<file path="config.mk">
export PLATFORM = ihp-sg13g2
export DESIGN_NAME = muldiv_unit
export DESIGN_NICKNAME = d
export VERILOG_FILES = /design/src/rtl/muldiv_unit.sv
export SDC_FILE = /design/constraint.sdc
export NUM_CORES = 1
export LEC_CHECK = 0
export BUFFER_PORTS_ARGS = -buffer_cell sg13g2_buf_4
export CORE_ASPECT_RATIO = 0.75
export CORE_MARGIN = 20
export CORE_UTILIZATION = 60
export DETAILED_ROUTE_END_ITERATION = 6
export PLACE_DENSITY_LB_ADDON = 0.1
export SETUP_SLACK_MARGIN = 0.3
export SYNTH_ARGS = -nofsm -noshare
export SYNTH_HDL_FRONTEND = slang
export SYNTH_SLANG_ARGS = --single-unit
</file>
<file path="constraint.sdc">
create_clock -name clk -period 6.15 [get_ports clk]
set_input_delay 0.3075 -clock clk [delete_from_list [all_inputs] [get_ports clk]]
set_output_delay 0.3075 -clock clk [all_outputs]
set_load 0.005 [all_outputs]
</file>
<file path="src/rtl/muldiv_unit.sv">
// Iterative RV32M multiply/divide: shift-add multiply and restoring divide, one bit per cycle.
// Optional: define MULDIV_EARLY_OUT_EN to let multiplies leave CALC once the remaining multiplier bits are zero.
module muldiv_unit #(
    parameter int XLEN = 32,
    localparam int CNT_W = $clog2(XLEN)
) (
    input  logic            clk,
    input  logic            rst,
    input  logic            start,
    input  logic [2:0]      funct3,
    input  logic [XLEN-1:0] rs1_data,
    input  logic [XLEN-1:0] rs2_data,
    input  logic            kill,
    output logic            busy,
    output logic            done,
    output logic [XLEN-1:0] result
);
    localparam logic [1:0] S_IDLE = 2'd0;
    localparam logic [1:0] S_CALC = 2'd1;
    localparam logic [1:0] S_FIX  = 2'd2;
    localparam logic [1:0] S_DONE = 2'd3;

    localparam logic [CNT_W-1:0] CNT_LAST = CNT_W'(XLEN - 1);
    localparam logic [CNT_W-1:0] CNT_ONE  = CNT_W'(1);
    localparam logic [XLEN-1:0]  INT_MIN  = {1'b1, {(XLEN-1){1'b0}}};

    logic [1:0]        state_q, state_d;
    logic [2:0]        op_q, op_d;
    logic              signA_q, signA_d, signB_q, signB_d;
    logic [CNT_W-1:0]  cnt_q, cnt_d;
    logic [2*XLEN-1:0] acc_q, acc_d;
    logic [2*XLEN-1:0] mcand_q, mcand_d;
    logic [XLEN-1:0]   mplier_q, mplier_d;
    logic [XLEN-1:0]   rem_q, rem_d;
    logic [XLEN-1:0]   result_q, result_d;

    logic              aSignedIn, bSignedIn, signAIn, signBIn, divZeroIn, ovfIn;
    logic [XLEN-1:0]   absAIn, absBIn, specialRes;
    logic [XLEN:0]     divShift;
    logic [XLEN-1:0]   divTrial;
    logic              divGe, calcLast;
    logic [2*XLEN-1:0] prodFix;
    logic [XLEN-1:0]   quoFix, remFix, fixRes;

    // Decode of an incoming request: operand signs, magnitudes and the results of the bypass cases.
    always_comb begin
        aSignedIn  = (funct3 == 3'b001) || (funct3 == 3'b010) || (funct3 == 3'b100) || (funct3 == 3'b110);
        bSignedIn  = (funct3 == 3'b001) || (funct3 == 3'b100) || (funct3 == 3'b110);
        signAIn    = aSignedIn && rs1_data[XLEN-1];
        signBIn    = bSignedIn && rs2_data[XLEN-1];
        absAIn     = signAIn ? -rs1_data : rs1_data;
        absBIn     = signBIn ? -rs2_data : rs2_data;
        divZeroIn  = funct3[2] && (rs2_data == '0);
        ovfIn      = funct3[2] && !funct3[0] && (rs1_data == INT_MIN) && (rs2_data == '1);
        specialRes = '0;
        if (divZeroIn) begin
            specialRes = funct3[1] ? rs1_data : '1;
        end else if (ovfIn) begin
            specialRes = funct3[1] ? '0 : rs1_data;
        end
    end

    // Restoring-divide step: the divisor lives in the low half of mcand, the dividend shifts out of mplier.
    always_comb begin
        divShift = {rem_q, mplier_q[XLEN-1]};
        divGe    = divShift >= {1'b0, mcand_q[XLEN-1:0]};
        divTrial = divShift[XLEN-1:0] - mcand_q[XLEN-1:0];
`ifdef MULDIV_EARLY_OUT_EN
        calcLast = (cnt_q == '0) || (!op_q[2] && (mplier_q[XLEN-1:1] == '0));
`else
        calcLast = (cnt_q == '0);
`endif
    end

    always_comb begin
        prodFix = (signA_q ^ signB_q) ? -acc_q : acc_q;
        quoFix  = (signA_q ^ signB_q) ? -mplier_q : mplier_q;
        remFix  = signA_q ? -rem_q : rem_q;
        case (op_q)
            3'b000:                 fixRes = prodFix[XLEN-1:0];
            3'b001, 3'b010, 3'b011: fixRes = prodFix[2*XLEN-1:XLEN];
            3'b100, 3'b101:         fixRes = quoFix;
            default:                fixRes = remFix;
        endcase
    end

    always_comb begin
        state_d  = state_q;
        op_d     = op_q;
        signA_d  = signA_q;
        signB_d  = signB_q;
        cnt_d    = cnt_q;
        acc_d    = acc_q;
        mcand_d  = mcand_q;
        mplier_d = mplier_q;
        rem_d    = rem_q;
        result_d = result_q;
        case (state_q)
            S_IDLE: begin
                if (start && !kill) begin
                    op_d     = funct3;
                    signA_d  = signAIn;
                    signB_d  = signBIn;
                    cnt_d    = CNT_LAST;
                    acc_d    = '0;
                    rem_d    = '0;
                    mcand_d  = {{XLEN{1'b0}}, (funct3[2] ? absBIn : absAIn)};
                    mplier_d = funct3[2] ? absAIn : absBIn;
                    if (divZeroIn || ovfIn) begin
                        result_d = specialRes;
                        state_d  = S_DONE;
                    end else begin
                        state_d  = S_CALC;
                    end
                end
            end
            S_CALC: begin
                if (!op_q[2]) begin
                    if (mplier_q[0]) begin
                        acc_d = acc_q + mcand_q;
                    end
                    mcand_d  = mcand_q << 1;
                    mplier_d = mplier_q >> 1;
                end else begin
                    rem_d    = divGe ? divTrial : divShift[XLEN-1:0];
                    mplier_d = {mplier_q[XLEN-2:0], divGe};
                end
                if (calcLast) begin
                    state_d = S_FIX;
                end else begin
                    cnt_d = cnt_q - CNT_ONE;
                end
            end
            S_FIX: begin
                result_d = fixRes;
                state_d  = S_DONE;
            end
            default: begin
                state_d = S_IDLE;
            end
        endcase
        // A flush drops the operation without touching the visible result.
        if (kill && (state_q != S_IDLE)) begin
            state_d  = S_IDLE;
            result_d = result_q;
        end
    end

    always_ff @(posedge clk or negedge rst) begin
        if (!rst) begin
            state_q  <= S_IDLE;
            op_q     <= '0;
            signA_q  <= 1'b0;
            signB_q  <= 1'b0;
            cnt_q    <= '0;
            acc_q    <= '0;
            mcand_q  <= '0;
            mplier_q <= '0;
            rem_q    <= '0;
            result_q <= '0;
        end else begin
            state_q  <= state_d;
            op_q     <= op_d;
            signA_q  <= signA_d;
            signB_q  <= signB_d;
            cnt_q    <= cnt_d;
            acc_q    <= acc_d;
            mcand_q  <= mcand_d;
            mplier_q <= mplier_d;
            rem_q    <= rem_d;
            result_q <= result_d;
        end
    end

    assign busy   = (state_q == S_CALC) || (state_q == S_FIX);
    assign done   = (state_q == S_DONE);
    assign result = result_q;

endmodule

</file>
; ---- Yosys cells after proc, flatten, opt, wreduce, memory -nomap -nowiden
; Index checks and enable logic that the tools add are counted.
[totals]
ff_bits = 236
input_bits = 71
output_inout_bits = 34
word_cells = 114
[op_classes]
addsub = 8
magnitude_cmp = 1
n_eq_ne = 22
muxes = 37
bitwise_logic = 2
n_reduce_logical = 34
[ops]
columns = op, n
row1 = two-way mux 32 bit, 17
row2 = two-way mux 64 bit, 6
row3 = case mux 64 bit (2 select lines), 2
row4 = case mux 32 bit (2 select lines), 3
row5 = negator 32 bit, 4
row6 = case mux 32 bit (3 select lines), 1
row7 = adder 64 bit, 1
row8 = equality test 32 bit (second input constant), 2
row9 = negator 64 bit, 1
row10 = greater-or-equal comparator 33 x 32 -> 1 bit, 1
row11 = zero test 32 bit, 1
row12 = subtractor 32 bit, 1
row13 = equality test 3 bit (second input constant), 4
row14 = != test 2 bit (second input constant), 6
row15 = two-way mux 5 bit, 2
row16 = case mux 5 bit (2 select lines), 1
row17 = equality test 3 x 2 -> 1 bit (second input constant), 3
row18 = AND reduction 3 bit, 3
row19 = logical AND 1 bit, 8
row20 = two-way mux 2 bit, 4
row21 = AND reduction 4 bit, 2
row22 = logical OR 1 bit, 7
row23 = equality test 3 x 1 -> 1 bit (second input constant), 2
row24 = != test 3 bit (second input constant), 2
row25 = other kinds (14), 20

; ---- Logic depth before layout (Yosys ltp)
; Gate-level depths: netlist of run 1.
[logic_depth]
word_depth = 9
depth_mapped = 28
ltp_nobuf = 21

; ---- Least setup slack after synthesis of run 1
; No wires, ideal clock.
[synth_timing]
path_type = reg2reg
from = register acc_q[3]
to = register result_q[30], in the netlist result[30]
setup_ns = 0.117
arrival_time_ns = 3.499
t_required_ns = 6.033
path_slack_ns = 2.535
path_stages_with_launch = 27
path_buffers = 6
synth_period_minus_slack_ns = 3.615
path_cell_list = dfrbpq_1 > buf_8 > nor4_2 > and4_1 > buf_2 > nand4_1 > nor4_2 > nand4_1 > nor4_2 > nand4_1 > nor4_2 > nor2b_2 > and2_1 > buf_8 > nand3b_1 > buf_4 > or4_1 > buf_4 > nor4_2 > nand2b_2 > or3_1 > buf_4 > nor4_2 > nand4_1 > nor2b_1 > a221oi_1 > a21o_1
[synth_between]
elab_chain_len = 4
[synth_lines]
columns = item, line
row1 = "start, declared", 31  ; logic [2*XLEN-1:0] acc_q, acc_d;
row2 = "start signal, assigned", 156  ; acc_q <= '0;
row3 = "start signal, assigned", 167  ; acc_q <= acc_d;
row4 = negator 64 bit, 76  ; prodFix = (signA_q ^ signB_q) ? -acc_q : acc_q;
row5 = two-way mux 64 bit, 76
row6 = case mux 32 bit (3 select lines), 79  ; case (op_q)
row7 = case mux 32 bit (2 select lines), 98  ; case (state_q)
row8 = "end signal, assigned", 171  ; result_q <= result_d;
row9 = "end, declared", 35  ; logic [XLEN-1:0] result_q, result_d;
; No other way between the ends.
; A chain may end at the register's enable or synchronous reset.

; ---- Worst setup path in the final report of run 1
[layout_timing]
from = input port rs1_data[0]
to = register result_q[31], in the netlist result[31]
[layout_between]
elab_chain_len = 8
word_cells_on_any_way = 11
classes_between = 2 x eq/ne / 5 x mux / 4 x reduce/logical
[layout_lines]
columns = item, line
row1 = "start, declared", 11  ; input logic [XLEN-1:0] rs1_data,
row2 = equality test 32 bit *, 54  ; ovfIn = funct3[2] && !funct3[0] && (rs1_data == INT_MIN) && (rs2_data == '1);
row3 = logical AND 1 bit * (2 in a row), 54
row4 = two-way mux 32 bit, 58  ; end else if (ovfIn) begin
row5 = two-way mux 32 bit, 56  ; if (divZeroIn) begin
row6 = two-way mux 32 bit, 109  ; if (divZeroIn || ovfIn) begin
row7 = two-way mux 32 bit, 100  ; if (start && !kill) begin
row8 = case mux 32 bit (2 select lines), 98
; Mark *: on every way between the ends. The rest lies on a longest branch, timed or not. The select of a mux whose other input is x is not followed.

==> results of run 1 <==
==> critical path: cells and delay by family <==
| family | cells | cell delay [ps] |
|---|---|---|
| compound gates | 4 | 510 |
| buf+inv | 2 | 300 |
| simple gates | 15 | 3280 |
==> kinds of logic after synthesis <==
kind of cell    after synthesis  synth area share
mux                          54           0.02490
flops                       236            0.2939
simple gates               1097            0.2368
compound gates              879            0.2224
xor+xnor                    312            0.1151
buf+inv                     600            0.1069
==> flip-flops by register name (all words and copies together), names as in the netlist <==
register and count:
signB_q 1, op_q 3, signA_q 1, cnt_q 5, mcand_q 64, mplier_q 32, state_q 2, acc_q 64
rem_q 32, result 32
==> final cells by class <==
type / count / share of cell area
Clock buffer: 41 / 0.04473
Clock inverter: 1 / 0.0002618
Inverter: 167 / 0.02186
Multi-Input combinational cell: 2342 / 0.5671
Sequential cell: 236 / 0.2781
Timing Repair Buffer: 400 / 0.08798
==> routing by layer <==
layer | part of all wire | routed length (um) | track usage | up-vias
Metal2 | 0.40 | 41430 | 0.3008 | 10190
Metal4 | 0.069 | 7031 | 0.01130 | 74
Metal1 | - | - | - | 10790
Metal5 | 0.012 | 1209 | 0.004743 | -
Metal3 | 0.52 | 52930 | 0.2784 | 1054
==> cell usage after synthesis (all sizes together) <==
| master | n | area, um^2 |
|---|---|---|
| nor4 | 30 | 413.7 |
| and2 | 69 | 626.0 |
| nand2 | 300 | 2177 |
| nor3 | 92 | 841.9 |
| or3 | 29 | 368.3 |
| o21ai | 399 | 3620 |
| nand4 | 26 | 283.0 |
| or4 | 11 | 159.7 |
| a21o | 47 | 596.9 |
| a221oi | 82 | 1190 |
| dfrbpq | 236 | 11560 |
| xor2 | 90 | 1306 |
| inv | 167 | 909.0 |
| or2 | 42 | 381.0 |
| a21oi | 261 | 2368 |
| xnor2 | 222 | 3222 |
| nor2b | 43 | 393.7 |
| nor2 | 314 | 2279 |
| nand2b | 65 | 595.1 |
| mux2 | 54 | 979.8 |
| a22oi | 90 | 976.4 |
| and4 | 5 | 72.58 |
| nand3b | 15 | 190.5 |
| nand3 | 49 | 444.5 |
| buf | 433 | 3299 |
| and3 | 7 | 88.91 |
==> per-stage QoR <==
stage | hold slack, ps | cell area [um^2]
after floorplan | 270.1 | 39350
after global placement | 269.7 | 39710
after detailed placement | 294.4 | 39710
after CTS | 158.3 | 41580
after global routing | 161.9 | 41580
final | 190.9 | 41580
==> where the power goes <==
part / total, uW / internal (uW) / switching (uW)
logic: 2510 / 918 / 1590
clock network: 1490 / 972 / 512
registers: 2680 / 2410 / 267
total: 6670 / 4300 / 2370
==> worst paths after layout <==
check,end
max in group asynchronous,rem_q[3]$_DFFE_PN0P_
max,result[31]$_DFFE_PN0P_
min,state_q[1]$_DFFE_PN0P_
min in group asynchronous,mcand_q[62]$_DFFE_PN0P_
min reg2reg,result[29]$_DFFE_PN0P_
max reg2reg,result[31]$_DFFE_PN0P_
==> impl_results.md, run 1 <==
- Outcome: completed
- Post-route ant nets: 0
- Hold Path Depth: 2
- Arr. time, crit path: 4400 ps
- CP Capture Type: flip-flop
- CTS Hold Bufs: 0
- Pwr/cell area: 160.5 mW/mm^2
- First-pass GRT wire length: around 150000 um
- # nets final: 3257
- CTS Buf Count: 39
- CP peak stage delay: 550 ps
- Max-fanout violation count: 0
- TritonRoute pass-1 iters: 5
- RD Place Congestion: 0.6097
- Clock Pin Slew Worst Setup and Hold Paths: about 30 ps
- Via count: 22110
- FF/Latch Area: around 0.012 mm^2
- # rows: 57
- Antenna Cells: 0
- Pins Over Slew Limit: 0
- Synth-to-Final Area Change: 5.667%
- Routed WL per cell: around 32 um
- Post-Route WL: approximately 100000 um
- Critical path fanouts, max: 8
- Largest net degree at the start of global routing: 9
- Clock latency on the worst-skew pair: 260 ps
- Clock Sinks: 236
- R2R cell count: 20
- Remaining DRCs: 0
- Critical path origin: rs1_data[0]
- Cell leakage power: 1.596 uW
- Setup violators final: 0
- Post-route setup slack: approximately 1900 ps
- Setup bufs post-CTS: 0
- Initial antenna violation count: 0
- Port Buffer Count: 104
- Crit path top cell by count: nand4_1
- Hold Crit Class: in2reg
- Max clock buf depth: 3
- Least-Margin Pin Slew: 688.8 ps
- Sequential fraction of the synthesis area: 0.2939
- HP Start: kill
- Seq cells post-synth: 236
- Max-slew headroom: 0.7253
- Vias in the first global route: roughly 21000
- Mapped Area: roughly 0.039 mm^2
- Chip Width: 335.7 um
- Peak VDD IR: around 5.7 mV
- Area of the multi-input gates: 0.02358 mm^2
- Fill count: 3334
- Startpoint types: input port
- Final hold vios: 0
- Remaining global-route overflow: 0
- Syn_nets: 3249
- Avg Cell Area, Syn: 12.38 um^2
- DR iter-0 viols: around 2000
- Post-Route Setup TNS: 0 ps
- Die area: 0.08788 mm^2
- Die Y: 261.8 um
- Worst r2r src: acc_q[2]$_DFFE_PN0P_
- Post-Place Worst Slack: 1750 ps
- Fmax: between 200 and 250 MHz
- Setup skew after layout: ~7.7 ps
- Core Area: 0.06360 mm^2
- Critical path's slowest cell: nor3_1
- I/O Pins: 105
- Vias per inst: 6.936
- Placed cell count: between 3000 and 4000
- H-tree depth: 3
- Core Util, Final: 0.6537
- Fin crit period: 4284 ps
- CP cell instances: buf_4 -> nor4_1 -> nand4_1 -> nor4_2 -> nand4_1 -> nor4_2 -> nand4_1 -> or2_1 -> nor2_1 -> nand3_1 -> nor3_1 -> nand2b_1 -> nor2_1 -> nand2b_1 -> o21ai_1 -> a21oi_1 -> nor3_1 -> nand2_1 -> buf_1 -> a221oi_1 -> a221oi_1
- Starting Density: 0.6186
- Dpl hpwl: 84600 um
- Fin cells: ~3200
- Crit Path Class: in2reg
- Commonest non-fill, non-tap cell in the layout: o21ai_1
- Total Routing Usage GR: 0.1485
- Tcrit/Tclk final: 0.6965
- Worst Path Required: 6270 ps
- Fraction of layout cells with a size suffix above 1: 0.04926
- Max Cap Viol: 0
- Reg2reg setup slack: a little under 2000 ps
- CTS tree: done
- Synth unique cells: 33
- Post-cts gate resize count: 0
- Most frequent cells in the layout: o21ai_1, nor2_1, nand2_1
- Syn. warnings: 1
- Tap cells: 0
- CTS root buf: buf_16
- Cells after synthesis: approximately 3200
- Power Total: 6674 uW
- RSZ-0062 raised after global routing: false
Power figures use the tool's default switching activity.
==> run 2, diff against run 1 <==
Settings changed: CORE_UTILIZATION 60 to 58.
Clock period 6.15 ns to 3.8 ns, I/O delays scaled along.
==> impl_results.md, run 2 (synthesized netlist as in run 1, its figures left out) <==
- Fin cells: between 3000 and 4000
- I/O Pins: 105
- DR iter-0 viols: ~2100
- Total Routing Usage GR: 0.1495
- Synth-to-Final Area Change: 11.06%
- Layout Cell Area excl Fill: 0.04370 mm^2
- Max-slew headroom: 0.7672
- Remaining global-route overflow: 0
- Port Buffer Count: approximately 100
- # rows: 58
- Hold Crit Class: in2reg
- HP Start: kill
- CTS tree: done
- Hold Path Depth: 2
- CTS Buf Count: 39
- Clock latency on the worst-skew pair: approximately 270 ps
- Remaining DRCs: 0
- RSZ-0062 raised after global routing: true
- Dpl hpwl: 85690 um
- TritonRoute pass-1 iters: 5
- Max clock buf depth: 3
- Placed cell area: 0.03995 mm^2
- H-tree depth: 3
- Vias in the first global route: 21630
- Peak VDD IR: 4.578 mV
- Clock Sinks: 236
- Antenna Cells: 0
- Least-Margin Pin Slew: 583.7 ps
- Arr. time, crit path: 4330 ps
- Routed WL per cell: 32.16 um
- Critical path's slowest cell: o21ai_1
- Pins Over Slew Limit: 0
- Cell leakage power: 1.636 uW
- Post-route setup slack: -383.8 ps
- Most frequent cells in the layout: buf_1, o21ai_1, nor2_1
- CP Capture Type: flip-flop
- Crit Path Class: reg2reg
- Setup skew after layout: about 9 ps
- Via count: 23460
- Final hold vios: 0
- Initial antenna violation count: 0
- Critical path fanouts, max: 4
- DR WL Metal3: roughly 56000 um
- RD Place Congestion: 0.6522
- CTS root buf: buf_16
- Core Area: 0.06588 mm^2
- Biggest regs: acc_q x64, mcand_q x64
- Max-fanout violation count: 0
- Tap cells: 0
- Hold EP: state_q[1]$_DFFE_PN0P_
- Commonest non-fill, non-tap cell in the layout: buf_1
- R2R cell count: 45
- Max Cap Viol: 0
- Die area: a little over 0.09 mm^2
- Critical path origin: acc_q[3]$_DFFE_PN0P_
- Setup violators final: 6
- Failing checks: setup timing
- Fmax: 239.0 MHz
- Pwr/cell area: approximately 260 mW/mm^2
- First-pass GRT wire length: 156500 um
- Tcrit/Tclk final: 1.101
- Reg2reg setup slack: -380 ps
- Starting Density: 0.5973
- Clock Pin Slew Worst Setup and Hold Paths: 30 ps
- WL Metal4: approximately 8900 um
- Fin crit period: 4184 ps
- Wire length on Metal2: 44060 um
- Post-route ant nets: 0
- CP peak stage delay: ~290 ps
- Largest net degree at the start of global routing: 9
- Outcome: finished, violations left
- Die Y: about 270 um
- Worst Hold Slack: 75.31 ps
- CTS Hold Bufs: 0
- Chip Width: 340.8 um
- # nets final: 3471
- Post-Route WL: 109400 um
- Worst Path Required: 3940 ps
- Placed cell count: 3174
- Vias per inst: between 6 and 7
- Startpoint types: flip-flop
- Fraction of layout cells with a size suffix above 1: 0.08027
- Crit path top cell by count: buf_2
- Worst r2r src: acc_q[3]$_DFFE_PN0P_
- Worst r2r dst: result[6]$_DFFE_PN0P_
## run 2: cell types whose count changed in the layout (fill, tap and decap cells not counted), sizes merged
| cell | change |
|---|---|
| buf | +214 |
## run 2: power by group
part           internal [uW]  switching, uW  total, uW
logic                   1790           2740       4530
clock network           1570            827       2400
registers               3920            439       4360
total                   7280           4000      11300
## run 2: repair_timing
action	4_1_cts	5_1_grt
endpoints found under the setup margin	8	66
resized for setup	6	110
setup buffers	68	117
cloned	0	0
pin swaps	12	82
## run 2: layout make-up
class / instances / area, um^2
clock inverters: 1 / 10.89
clock buffers: 41 / 1860
multi-input cells: 2342 / 23820
inverters: 167 / 910.8
repair buffers: 614 / 5499
fillers: 3396 / 22180
flip-flops and latches: 236 / 11600
## run 2: layer usage
layer / track usage / part of all wire
Metal2: 0.3094 / 0.40
Metal3: 0.2809 / 0.51
Metal4: 0.008386 / 0.081
Metal5: 0.001722 / 0.0076
## run 2: worst max-delay path by stage
stage | to | slack (ps) | cells after the start
after CTS | result[25]$_DFFE_PN0P_ | 230 | 34
after global placement | result[30]$_DFFE_PN0P_ | 190 | 20
final | result[6]$_DFFE_PN0P_ | -380 | 45
after floorplan | result[30]$_DFFE_PN0P_ | 220 | 26
after global routing | result[6]$_DFFE_PN0P_ | -480 | 45
after detailed placement | result[31]$_DFFE_PN0P_ | -4 | 21
## run 2: stage by stage
stage | TNS (ps) | total power [uW] | util | setup WS, ps
finish | -949.0 | 11280 | 0.6633 | -383.8
floorplan | 0 | 7126 | - | 217.5
CTS | 0 | 10800 | 0.6429 | 230.6
detailed placement | -3.710 | 8236 | 0.6065 | -3.710
global route | -2164 | 11730 | 0.6633 | -480.7
global placement | 0 | 8130 | 0.6065 | 189.8
## run 2: worst max-delay path, delay by kind of cell, from the launching register on
family,cells,cell delay [ps]
buffers and inverters,37,2670
AO/OA/AOI/OAI,4,630
AND/OR/NAND/NOR,2,290
flip-flops,1,200
XOR/XNOR,1,140
multiplexers,1,140
==> run 3, diff against run 2 <==
Settings changed: ABC_AREA set to 0, PLACE_DENSITY_LB_ADDON 0.1 to 0.05.
==> impl_results.md, run 3 (synthesized netlist as in run 1, its figures left out) <==
- Clock Pin Slew Worst Setup and Hold Paths: approximately 30 ps
- Largest net degree at the start of global routing: 9
- Fmax: 286.2 MHz
- WP depth: 28
- Commonest non-fill, non-tap cell in the layout: o21ai_1
- Die area: 0.09049 mm^2
- Setup violators final: 0
- Via count: 22680
- Vias in the first global route: roughly 22000
- First-pass GRT wire length: between 150000 and 200000 um
- RD Place Congestion: 0.6151
- Chip Width: 340.8 um
- Clock latency on the worst-skew pair: 290 ps
- CP Capture Type: flip-flop
- DR iter-0 viols: approximately 1800
- Synth-to-Final Area Change: 8.600%
- Biggest regs: acc_q x64, mcand_q x64
- Critical path's slowest cell: and4_1
- Critical path origin: acc_q[0]$_DFFE_PN0P_
- # nets final: 3359
- Cell leakage power: 1.679 uW
- Hold Crit Class: in2reg
- Die Y: 265.6 um
- Fraction of layout cells with a size suffix above 1: 0.07358
- Max-fanout violation count: 0
- Startpoint types: flip-flop
- Crit path top cell by count: buf_1
- Clock Sinks: ~240
- Outcome: completed
- Hold Path Depth: 2
- Max Cap Viol: 0
- Remaining DRCs: 0
- # rows: 58
- Post-route ant nets: 0
- Max clock buf depth: 3
- Fin crit period: ~3500 ps
- Pwr/cell area: about 260 mW/mm^2
- Peak VDD IR: about 9.3 mV
- Fin cells: around 3300
- CTS root buf: buf_16
- Starting Density: 0.5973
- Max-slew headroom: 0.8183
- Worst Path Required: 3950 ps
- Pins Over Slew Limit: 0
- Vias per inst: about 6.9
- Final hold vios: 0
- Total Routing Usage GR: 0.1510
- Fill count: 3457
- Crit Path Class: reg2reg
- CP peak stage delay: approximately 200 ps
- Post-Route WL: 107000 um
- HP Start: kill
- RSZ-0062 raised after global routing: true
- Core Area: 0.06588 mm^2
- Most frequent cells in the layout: o21ai_1, buf_1, nor2_1
- Critical path fanouts, max: 6
- Initial antenna violation count: 0
- Cell family with most CP delay: simple AND/OR/NAND/NOR gates
- Placed cell count: between 3000 and 4000
- Dpl hpwl: 86800 um
- CTS Buf Count: 39
- Port Buffer Count: 104
- Antenna Cells: 0
- TritonRoute pass-1 iters: 5
- Tap cells: 0
- Arr. time, crit path: between 3000 and 4000 ps
- Post-Route Setup TNS: 0 ps
- Least-Margin Pin Slew: 455.5 ps
- R2R cell count: 28
- CTS tree: done
- Routed WL per cell: about 33 um
- I/O Pins: between 100 and 150
- Tcrit/Tclk final: 0.9196
- Setup skew after layout: 22.70 ps
- Crit path buf inv count: 9
- Worst r2r src: acc_q[0]$_DFFE_PN0P_
- Remaining global-route overflow: 0
- H-tree depth: 3
==> run 3: cell type report <==
cell class / count / area (um^2) / share of cell area
clock buffer: 41 / 1860 / 0.04352
clock inverter: 1 / 10.89 / 0.0002548
inverter: 167 / 909.0 / 0.02127
multi-input combinational: 2342 / 23840 / 0.5579
sequential: 236 / 11580 / 0.2710
timing repair buffer: 502 / 4532 / 0.1061
==> run 3: repair_timing <==
item / 4_1_cts / 5_1_grt
hold buffers: 0 / 0
setup buffers: 20 / 50
gates resized for setup: 5 / 74
setup endpoints to repair: 40 / 69
pin swaps: 15 / 65
==> run 3: layer usage <==
layer   vias to the layer above  wire, um  track usage
Metal4                       50      6898     0.009959
Metal2                    10560     43700       0.3100
Metal3                     1078     55480       0.2830
Metal1                    11000         -            -
Metal5                        -       936     0.003370
==> run 3: final timing paths <==
kind	slack (ps)	endpoint
setup / recovery	310	result[15]$_DFFE_PN0P_
hold / removal	90	state_q[1]$_DFFE_PN0P_
setup reg to reg	310	result[15]$_DFFE_PN0P_
hold reg to reg	300	result[3]$_DFFE_PN0P_
max in group asynchronous	2480	mcand_q[10]$_DFFE_PN0P_
min in group asynchronous	140	acc_q[46]$_DFFE_PN0P_
==> run 3: worst register-to-register path: cells and delay by family, from the launching register on <==
kind	cells	stage delay [ps]
buffers and inverters	9	800
muxes	1	120
xor gates and xnor gates	1	120
DFF	1	180
and+or+nand+nor	14	1810
AOI/OAI and AO/OA	3	350
==> run 3: through the flow <==
stage / util / setup slack [ps] / power [uW] / hold WS, ps / area [um^2]
after floorplan: - / 217.5 / 7126 / 270.1 / 39350
after global placement: 0.6064 / 110.2 / 8147 / 274.4 / 39950
after detailed placement: 0.6064 / -34.74 / 8249 / 291.9 / 39950
after CTS: 0.6374 / 260.6 / 10690 / 54.51 / 41990
after global routing: 0.6486 / -5.996 / 11450 / 69.79 / 42730
final: 0.6486 / 305.6 / 10990 / 89.16 / 42730
==> run 3: report_power, final <==
group / total, uW / switching (uW) / internal, uW
registers: 4350 / 441 / 3910
logic: 4230 / 2610 / 1620
clock network: 2410 / 837 / 1570
